==> config.mk <==
export PLATFORM = asap7
export DESIGN_NAME = dac_serial_tx
export DESIGN_NICKNAME = d
export VERILOG_FILES = /design/src/rtl/dac_pkg.sv /design/src/rtl/dac_shift_reg.sv /design/src/rtl/dac_serial_tx.sv
export SDC_FILE = /design/constraint.sdc
export NUM_CORES = 1
export LEC_CHECK = 0
export ABC_AREA = 1
export BUFFER_PORTS_ARGS = -buffer_cell BUFx2_ASAP7_75t_R
export CAP_MARGIN = 20
export CORE_MARGIN = 2.5
export CORE_UTILIZATION = 55
export CORNER = TC
export CTS_CLUSTER_DIAMETER = 20
export CTS_CLUSTER_SIZE = 16
export DETAILED_ROUTE_END_ITERATION = 6
export PLACE_DENSITY = 0.78
export RECOVER_POWER = 50
export REMOVE_ABC_BUFFERS = 1
export SLEW_MARGIN = 20
export SYNTH_ARGS = -nofsm -noshare
export SYNTH_HDL_FRONTEND = slang
export SYNTH_SLANG_ARGS = --single-unit
export TNS_END_PERCENT = 5
==> constraint.sdc <==
# times in ps, capacitances in fF
create_clock -name clk -period 310 [get_ports clk]
set_input_delay 46.5 -clock clk [delete_from_list [all_inputs] [get_ports clk]]
set_output_delay 46.5 -clock clk [all_outputs]
set_load 2 [all_outputs]
==> src/rtl/dac_pkg.sv <==
// Shared constants and types for the serial DAC transmitter.
package dac_pkg;

  localparam int unsigned DAC_DW = 12;

  // Full-scale reference used by benches to convert codes to volts.
  localparam real VREF = 5.0;

  typedef enum logic [2:0] {
    ST_IDLE,
    ST_SHIFT,
    ST_GAP,
    ST_LOAD,
    ST_FINISH
  } dac_state_e;

  // The counter covers the bit index and the gap/soc lengths (up to 15).
  function automatic int unsigned cnt_width(input int unsigned dw);
    return $clog2((dw > 16) ? dw : 16);
  endfunction

  localparam int unsigned CNT_W = cnt_width(DAC_DW);

endpackage

==> src/rtl/dac_shift_reg.sv <==
// Parallel-load, MSB-first shift register; zeros fill in from the LSB side.
module dac_shift_reg
  import dac_pkg::*;
#(
  parameter int unsigned DW = DAC_DW
) (
  input  logic          clk,
  input  logic          rst_n,
  input  logic          load_i,
  input  logic          shift_i,
  input  logic [DW-1:0] data_i,
  output logic          msb_o
);

  logic [DW-1:0] sr_q;
  logic [DW-1:0] sr_d;

  // Load wins over shift; once a word is fully shifted out the MSB reads 0.
  always_comb begin
    sr_d = sr_q;
    if (load_i) begin
      sr_d = data_i;
    end else if (shift_i) begin
      sr_d = {sr_q[DW-2:0], 1'b0};
    end
  end

  always_ff @(posedge clk or negedge rst_n) begin
    if (!rst_n) begin
      sr_q <= '0;
    end else begin
      sr_q <= sr_d;
    end
  end

  assign msb_o = sr_q[DW-1];

endmodule

==> src/rtl/dac_serial_tx.sv <==
// Serialises a parallel DAC code MSB-first, then strobes soc and pulses done.
module dac_serial_tx
  import dac_pkg::*;
#(
  parameter int unsigned DW         = DAC_DW,
  parameter int unsigned GAP_CYCLES = 1,
  parameter int unsigned SOC_LEN    = 1
) (
  input  logic          clk,
  input  logic          rst_n,
  input  logic [DW-1:0] din,
  input  logic          din_valid,
  output logic          din_ready,
  output logic          SI,
  output logic          SI_en,
  output logic          soc,
  output logic          busy,
  output logic          done
);

  localparam int unsigned CW = cnt_width(DW);
  localparam logic [CW-1:0] BIT_LAST = CW'(DW - 1);
  localparam logic [CW-1:0] GAP_LAST = CW'((GAP_CYCLES == 0) ? 0 : GAP_CYCLES - 1);
  localparam logic [CW-1:0] SOC_LAST = CW'((SOC_LEN == 0) ? 0 : SOC_LEN - 1);

  dac_state_e    state_q, state_d;
  logic [CW-1:0] cnt_q, cnt_d;
  logic          ready_q, ready_d;
  logic          busy_q, busy_d;
  logic          si_en_q, si_en_d;
  logic          soc_q, soc_d;
  logic          done_q, done_d;
  logic          accept_c;
  logic          shift_c;

  assign accept_c = din_valid & ready_q;
  assign shift_c  = (state_q == ST_SHIFT);

  // Next state; outputs are derived from the next state so they register
  // in step with the state they describe.
  always_comb begin
    state_d = state_q;
    cnt_d   = cnt_q;
    unique case (state_q)
      ST_IDLE: begin
        if (accept_c) begin
          state_d = ST_SHIFT;
          cnt_d   = BIT_LAST;
        end
      end
      ST_SHIFT: begin
        if (cnt_q == '0) begin
          if (GAP_CYCLES == 0) begin
            state_d = ST_LOAD;
            cnt_d   = SOC_LAST;
          end else begin
            state_d = ST_GAP;
            cnt_d   = GAP_LAST;
          end
        end else begin
          cnt_d = cnt_q - CW'(1);
        end
      end
      ST_GAP: begin
        if (cnt_q == '0) begin
          state_d = ST_LOAD;
          cnt_d   = SOC_LAST;
        end else begin
          cnt_d = cnt_q - CW'(1);
        end
      end
      ST_LOAD: begin
        if (cnt_q == '0) begin
          state_d = ST_FINISH;
          cnt_d   = '0;
        end else begin
          cnt_d = cnt_q - CW'(1);
        end
      end
      ST_FINISH: begin
        if (accept_c) begin
          state_d = ST_SHIFT;
          cnt_d   = BIT_LAST;
        end else begin
          state_d = ST_IDLE;
          cnt_d   = '0;
        end
      end
      default: begin
        state_d = ST_IDLE;
        cnt_d   = '0;
      end
    endcase

    ready_d = (state_d == ST_IDLE) || (state_d == ST_FINISH);
    busy_d  = (state_d == ST_SHIFT) || (state_d == ST_GAP) || (state_d == ST_LOAD);
    si_en_d = (state_d == ST_SHIFT);
    soc_d   = (state_d == ST_LOAD);
    done_d  = (state_d == ST_FINISH);
  end

  always_ff @(posedge clk or negedge rst_n) begin
    if (!rst_n) begin
      state_q <= ST_IDLE;
      cnt_q   <= '0;
      ready_q <= 1'b1;
      busy_q  <= 1'b0;
      si_en_q <= 1'b0;
      soc_q   <= 1'b0;
      done_q  <= 1'b0;
    end else begin
      state_q <= state_d;
      cnt_q   <= cnt_d;
      ready_q <= ready_d;
      busy_q  <= busy_d;
      si_en_q <= si_en_d;
      soc_q   <= soc_d;
      done_q  <= done_d;
    end
  end

  // The register MSB is SI directly; it is zero outside SHIFT because the
  // word has been shifted out (or cleared by reset) by then.
  dac_shift_reg #(
    .DW(DW)
  ) u_shift_reg (
    .clk    (clk),
    .rst_n  (rst_n),
    .load_i (accept_c),
    .shift_i(shift_c),
    .data_i (din),
    .msb_o  (SI)
  );

  assign din_ready = ready_q;
  assign busy      = busy_q;
  assign SI_en     = si_en_q;
  assign soc       = soc_q;
  assign done      = done_q;

endmodule
==> results of run 1 <==
## report_power, final
group	internal, µW	switching [µW]
Sequential	146	37.7
Clock	13.2	25.9
Combinational	146	175
Total	305	239
## flip-flops by register name (all words and copies together) (netlist names)
name,flops
done,1
busy,1
SI_en,1
din_ready,1
state_q,2
cnt_q,4
soc,1
u_shift_reg.sr_q,12
## kinds of logic (layout without fill, tap and decap cells)
kind of cell	count (synthesis)	in the layout	share of synthesized area
buf+inv	21	42	0.0743
xor+xnor	1	1	0.00825
simple gates	59	59	0.290
compound gates	33	33	0.177
other cells	1	23	0.00225
flops	23	23	0.449
## routing by layer
metal | global-route usage | vias to the layer above | wire, µm
M7 | 0 | - | 0
M2 | 0.0747 | 669 | 124
M4 | 0.0175 | 14 | 32
M5 | 0.0141 | 0 | 12
M3 | 0.0675 | 56 | 166
M6 | 0 | 0 | 0
M1 | - | 498 | -
## area by class of cell
cell class | count | share of cell area
Sequential cell | 23 | 0.382
Timing Repair Buffer | 22 | 0.0715
Inverter | 16 | 0.0351
Multi-Input combinational cell | 93 | 0.401
Clock buffer | 4 | 0.0128
Tie cell | 23 | 0.0440
Tap cell | 42 | 0.0536
## placed cells by master, fill, tap and decap left out, drive strengths merged
cell       instances
BUF               26
DFFASRHQN         23
TIEHI             23
NAND2             23
NOR2              22
INV               16
AO21              13
OA21              11
OAI21              5
AND2               4
AND3               4
AOI21              3
NOR3               2
NAND3              2
OR3                2
XOR2               1
AO22               1
## metrics by stage
stage | total power, µW | util | cell area [µm²] | std cells
3_5_place_dp | 511 | 0.678 | 22.6 | 219
4_1_cts | 550 | 0.686 | 22.9 | 223
2_1_floorplan | 463 | - | 19.8 | 155
5_1_grt | 568 | 0.685 | 22.8 | 223
3_3_place_gp | 504 | 0.678 | 22.6 | 219
6_report | 544 | 0.685 | 22.8 | 223
## path summary, 6_finish.rpt
| kind | from | to | slack (ps) | cells after the start |
|---|---|---|---|---|
| max in group asynchronous | rst_n | din_ready | 251 | 1 |
| hold reg to reg | cnt_q[3] | cnt_q[3] | 61 | 1 |
| setup / recovery | done | u_shift_reg.sr_q[8] | 40 | 5 |
| setup reg to reg | done | u_shift_reg.sr_q[8] | 40 | 5 |
| min in group clk | din[0] | u_shift_reg.sr_q[0] | 25 | 3 |
| hold / removal | rst_n | u_shift_reg.sr_q[6] | 4 | 1 |
## worst max-delay path: stages (launching register included)
cell and delay [ps]:
DFFASRHQNx1 102, INVx6 20, OR3x1 38, NAND2x2 50, NOR2x1 23, AO21x2 29
==> flow_summary.ini, run 1 <==
[outcome]
status = completed

[placed_design]
dp_slack_ps = 46.6
gp_congestion = 0.485
dp_hpwl_um = 269
io_buffers = 20

[pwr]
power_density_nw_per_um2 = 23800
peakVddDrop_v = 0.0130
leakagePower_uw = 0.0134

[sta]
tightest_slew_ps = 103
rsz0062_at_grt = no
relSlewSlack = 0.678
fin_hold_ws_ps = 3.51
fin_setup_tns_ps = 0
maxSlewViolCount = 0
setup_viol = 0
period_share = 0.870
fin_worst_skew_ps = 3.67
final.setup.worst_slack_ps = 40.2
period_needed_ps = 270
hold_viol = 0
max_freq_ghz = 3.71

[grt]
gr-total-overflow = 0
grt_pass1_vias = 1178
grt_use_total = 0.0355
grt_pass1_wl_um = 561
grt_max_degree = 24

[critical_path]
startpoint_type = flop
required_ps = 357
critPathCaptureType = flop
path_class = reg -> reg
critPathMaxFanout = 23
cp.arrival_ps = 316

[synthesis]
synth-seq-cells = 23
ys_warn_count = 1
mappedNetlistArea_um2 = 19.4
yosysMostFrequentCell = DFFASRHQNx1
avgSynthCellArea_um2 = 0.141
synth_cell_types = 24
syn_inst = 138
synth_top_area_frac = 0.449
synthTopCellsByCount = DFFASRHQNx1 (23), NOR2x1 (22), NAND2x1 (20)
synthTopCellsByArea = DFFASRHQNx1 (45%), NOR2x1 (9.9%), NAND2x1 (9.0%), OA21x2 (5.8%), AO21x2 (4.2%)
async_reset_ff_frac = 1.00
ys_seq_area_frac = 0.449
yosys_most_used_dff = DFFASRHQNx1
yosysTopAreaCell = DFFASRHQNx1

[clock_network]
clock-sinks = 23
post-cts-setup-buffers = 0
clkSlewWorstSetupHoldPaths_ps = 38
clock_path_buffers = 2
numCtsBuffers = 3
cts-htree-levels = 1
clock_latency_ps = 48
cts_tree = done
postCtsResizedCells = 0
hold_buffers = 0
root_buffer = BUFx2

[run]
cap_violations = 0

[floorplan]
die-area_um2 = 120
core_area_um2 = 33.4
fp.dieH_um = 10.9
ios = 21
rows = 21
die_w_um = 10.9
start_util = 0.582

[hold_path]
hold_class = in -> async

[final_layout]
n_antenna_cell = 0
layout-drive-gt1-share = 0.304
nets = 197
synthToLayoutAreaGrowth_pct = 17.6
multi_input_area_um2 = 9.17
num-fill-cells = 184
ff_latch_area_um2 = 8.72

[drt]
drt-total-wl_um = 336
drtAntennaViolNets = 0
dr.pass1.iters = 2
post-route-drc-count = 0
wl_per_cell_um = 1.51
vias = 1237
via_per_inst = 5.55
dr.first_iter.drc_count = 22
Note: power is estimated with default switching activity, not from simulation.
==> run 2, diff against run 1 <==
BUFFER_PORTS_ARGS = not set   (was -buffer_cell BUFx2_ASAP7_75t_R)
DONT_BUFFER_PORTS = 1   (was not set)
PLACE_DENSITY = 0.73   (was 0.78)
==> flow_summary.ini, run 2 (synthesis gave the netlist of run 1 again) <==
[sta]
fin_hold_ws_ps = 3.69
max_freq_ghz = 3.75
rsz0062_at_grt = no
hold_viol = 0
fin_worst_skew_ps = 3.91
maxSlewViolCount = 0
relSlewSlack = 0.676
tightest_slew_ps = 104
period_needed_ps = 267
fin_setup_tns_ps = 0
final.setup.worst_slack_ps = 43.1
setup_viol = 0
period_share = 0.861

[grt]
grt_use_total = 0.0326
gr-total-overflow = 0
grt_pass1_vias = 1110
grt_pass1_wl_um = 511
grt_max_degree = 24

[pwr]
pwr-share-seq = 0.349
peakVddDrop_v = 0.0132
p_total_uw = 529
power_density_nw_per_um2 = 24700
p_int_uw = 294
leakagePower_uw = 0.0121
p_sw_frac = 0.444
clkPwrFrac = 0.075
combinationalPowerShare = 0.577
power_switching_uw = 235

[clock_network]
cts-htree-levels = 1
clkSlewWorstSetupHoldPaths_ps = 39
cts_tree = done
clock_latency_ps = 48
numCtsBuffers = 3
clock_path_buffers = 2
clock-sinks = 23
root_buffer = BUFx2
postCtsResizedCells = 0

[final_layout]
nets = 178
layout-drive-gt1-share = 0.222
largest_reg_flops = 12
ff_latch_area_um2 = 8.72
multi_input_area_um2 = 9.17
finish.utilization = 0.643
synthToLayoutAreaGrowth_pct = 10.4
regMostFlops = u_shift_reg.sr_q
layout_common_cells = DFFASRHQNx1 (23), TIEHIx1 (23), NOR2x1 (22), NAND2x1 (21), INVx1 (13)
num-fill-cells = 200
reg_top3 = u_shift_reg.sr_q x12, cnt_q x4, state_q x2
n_antenna_cell = 0

[drt]
dr.first_iter.drc_count = 28
post-route-drc-count = 0
vias = 1210
dr.pass1.iters = 4
via_per_inst = 5.93
drtAntennaViolNets = 0
wl_per_cell_um = 1.61
drt-total-wl_um = 329

[placed_design]
io_buffers = 0
dp_hpwl_um = 253
dp_slack_ps = 50.5
gp_congestion = 0.489

[hold_path]
hold_class = in -> async

[floorplan]
die_w_um = 10.9
die-area_um2 = 120
rows = 21
start_util = 0.582
ios = 21
fp.dieH_um = 10.9
core_area_um2 = 33.4

[critical_path]
r2r_cells = 5
cp.arrival_ps = 313
cp_slowest_cell = DFFASRHQNx1
critPathMaxStageDelay_ps = 85
critPathMaxFanout = 23
worstPathCellList = INVx1 -> OR3x1 -> NAND2x2 -> NOR2x1 -> AO21x2
r2r-start = state_q[1]
critPathCaptureType = flop
crit-reg2reg-capture = u_shift_reg.sr_q[10]
path_class = reg -> reg
r2r_slack_ps = 43
startpoint_type = flop
required_ps = 356

[run]
cap_violations = 0

[outcome]
status = completed
[run 2: cell count changes in the layout (fill, tap and decap cells not counted)]
cell and change:
BUFx2 -19
[run 2: final cells by class]
| class | count | area share |
|---|---|---|
| clock buffers | 4 | 0.0136 |
| inverters | 16 | 0.0374 |
| multi-input cells | 93 | 0.427 |
| flip-flops and latches | 23 | 0.406 |
| well taps | 42 | 0.0571 |
| tie cells | 23 | 0.0469 |
| repair buffers | 3 | 0.0115 |
[run 2: critical path, delay by kind of cell (launching register included)]
kind	cells	cell delay [ps]
and+or+nand+nor	3	115
DFF	1	85
buffers and inverters	1	33
AOI/OAI and AO/OA	1	28
[run 2: worst max path at each step]
stage / start / slack (ps) / endpoint / cells after the start
final: state_q[1] / 43 / u_shift_reg.sr_q[10] / 5
after global routing: cnt_q[0] / 33 / busy / 7
after CTS: state_q[1] / 43 / u_shift_reg.sr_q[5] / 5
after detailed placement: state_q[1] / 51 / u_shift_reg.sr_q[5] / 5
after global placement: state_q[1] / 57 / u_shift_reg.sr_q[5] / 5
after floorplan: done / 61 / u_shift_reg.sr_q[10] / 5
[run 2: what timing repair did]
| action | 4_1_cts | 5_1_grt |
|---|---|---|
| hold buffers | 1 | 0 |
| endpoints found under the hold margin | 23 | 0 |
| setup buffers | 0 | 0 |
[run 2: power groups by stage]
stage	Combinational, µW	Sequential, µW	Clock (µW)
after floorplan	276	187	0
after global placement	298	189	0
after detailed placement	304	189	0
after CTS	307	186	39.8
after global routing	320	187	43.4
final	305	184	39.5
[run 2: per-stage QoR]
step,instance area [µm²],instances
2_1_floorplan,19.8,155
3_3_place_gp,21.2,199
3_5_place_dp,21.2,199
4_1_cts,21.5,204
5_1_grt,21.5,204
6_report,21.5,204
[run 2: layer usage]
metal / global-route usage / up-vias / wire, µm
M1: - / 460 / -
M7: 0 / - / 0
M2: 0.0660 / 664 / 114
M6: 0 / 0 / 0
M5: 0.0171 / 0 / 24
M3: 0.0585 / 74 / 153
M4: 0.0195 / 12 / 37
==> run 3, diff against run 2 <==
ABC_AREA = not set   (was 1)
SKIP_LAST_GASP = 1   (was not set)
SLEW_MARGIN = not set   (was 20)
==> flow_summary.ini, run 3 <==
[outcome]
status = completed

[final_layout]
ff_latch_area_um2 = 8.72
regMostFlops = u_shift_reg.sr_q
stdcell_count = 189
synthToLayoutAreaGrowth_pct = 12.0
num-fill-cells = 167
n_antenna_cell = 0
layout-drive-gt1-share = 0.242
largest_reg_flops = 12
reg_top3 = u_shift_reg.sr_q x12, cnt_q x4, state_q x2
final_design_area_no_fill_um2 = 20.0
layout_common_cells = DFFASRHQNx1 (23), TIEHIx1 (23), INVx1 (23), AO21x1 (15)
multi_input_area_um2 = 7.25
nets = 165

[critical_path]
path_class = reg -> reg
critPathCaptureType = flop
startpoint_type = flop
cp.arrival_ps = 308
critPathMaxFanout = 12
required_ps = 344
r2r_cells = 5

[grt]
grt_max_degree = 24
grt_pass1_wl_um = 532
grt_pass1_vias = 1148
grt_use_total = 0.0361
gr-total-overflow = 0

[sta]
rsz0062_at_grt = no
period_needed_ps = 274
fin_worst_skew_ps = 4.48
fin_hold_ws_ps = 4.98
hold_viol = 0
tightest_slew_ps = 101
maxSlewViolCount = 0
setup_viol = 0
relSlewSlack = 0.684
fin_setup_tns_ps = 0
max_freq_ghz = 3.65
period_share = 0.884

[placed_design]
dp.cells = 182
gp_congestion = 0.463
dp_hpwl_um = 244
io_buffers = 0
place_area_um2 = 19.5

[synthesis]
avgSynthCellArea_um2 = 0.144
synth-seq-cells = 23
ys_seq_area_frac = 0.489
syn_inst = 124
synth_top_area_frac = 0.489
synthTopCellsByCount = DFFASRHQNx1 (23), INVx1 (23), AO21x1 (15)
yosys_most_used_dff = DFFASRHQNx1
mappedNetlistArea_um2 = 17.8
yosysTopAreaCell = DFFASRHQNx1
async_reset_ff_frac = 1.00
synthTopCellsByArea = DFFASRHQNx1 (49%), AOI21x1 (7.8%), OA211x2 (7.8%), AO21x1 (7.4%), INVx1 (5.6%)
ys_warn_count = 1
synth_cell_types = 24

[clock_network]
clkSlewWorstSetupHoldPaths_ps = 38
root_buffer = BUFx2
cts_tree = done
clock_latency_ps = 48
clock-sinks = 23
post-cts-setup-buffers = 0
cts-htree-levels = 1
numCtsBuffers = 3
clock_path_buffers = 2

[floorplan]
die-area_um2 = 114
core_area_um2 = 30.3
start_util = 0.588
ios = 21
rows = 20
fp.dieH_um = 10.7
die_w_um = 10.7

[pwr]
p_total_uw = 453
peakVddDrop_v = 0.0110
power_density_nw_per_um2 = 22700
leakagePower_uw = 0.0120

[drt]
drtAntennaViolNets = 0
post-route-drc-count = 0
via_per_inst = 6.46
wl_per_cell_um = 1.71
dr_wl_m3_um = 147
dr.first_iter.drc_count = 12
drt-total-wl_um = 324
vias = 1221
m4WireLength_um = 41
wl_m2_um = 110
dr.pass1.iters = 4

[run]
cap_violations = 0

[hold_path]
hold_class = in -> async
[run 3: changes by cell type in the layout (fill, tap and decap cells not counted), moves of 3 or more]
cell     change
OA21x2       -6
NAND2x1     -18
AO21x2       -8
AO21x1      +10
INVx1       +10
NOR2x1      -22
OA211x2     +12
AOI21x1      +9
AND4x2       +3
[run 3: power by group]
group          total [µW]  switching, µW  internal [µW]
Combinational         232            117            115
Clock                38.6           25.4           13.2
Sequential            183           35.8            147
Total                 453            178            275
[run 3: worst paths after layout]
| check | from | slack [ps] | end |
|---|---|---|---|
| hold reg to reg | u_shift_reg.sr_q[11] | 55 | u_shift_reg.sr_q[11] |
| min in group clk | din[3] | 13 | u_shift_reg.sr_q[3] |
| max in group asynchronous | rst_n | 254 | din_ready |
| setup / recovery | state_q[1] | 36 | u_shift_reg.sr_q[0] |
| hold / removal | rst_n | 5 | busy |
| setup reg to reg | state_q[1] | 36 | u_shift_reg.sr_q[0] |
[run 3: repair_timing]
action                                 CTS  global route
hold buffers                             3             0
endpoints found under the hold margin   24             0
resized for setup                        0             0
[run 3: cell type report]
type                    instances  share of cell area
flip-flops and latches         23               0.436
multi-input cells              69               0.363
well taps                      40              0.0584
inverters                      25              0.0577
tie cells                      23              0.0504
repair buffers                  5              0.0197
clock buffers                   4              0.0146
[run 3: kinds of logic after synthesis]
logic type,count (synthesis),synth area share
xor+xnor,1,0.00899
buf+inv,31,0.102
flops,23,0.489
compound gates,49,0.292
simple gates,19,0.105
other cells,1,0.00245
[run 3: worst max-delay path, cell delays in order (launching register included)]
cell and delay [ps]:
DFFASRHQNx1 92, INVx1 41, OR3x1 23, AND2x2 44, AO32x1 38, BUFx2 19
[run 3: routing by layer]
metal	track usage	share of wire	vias to the layer above
M7	0	0	-
M5	0.0220	0.080	0
M1	-	-	449
M3	0.0645	0.45	90
M6	0	0	0
M2	0.0758	0.34	669
M4	0.0161	0.13	13
[run 3: through the flow]
step                      worst slack, ps   util
after floorplan                      68.3      -
after CTS                            40.3  0.659
after detailed placement             60.3  0.642
after global routing                 27.5  0.659
final                                35.9  0.659
after global placement               62.7  0.642
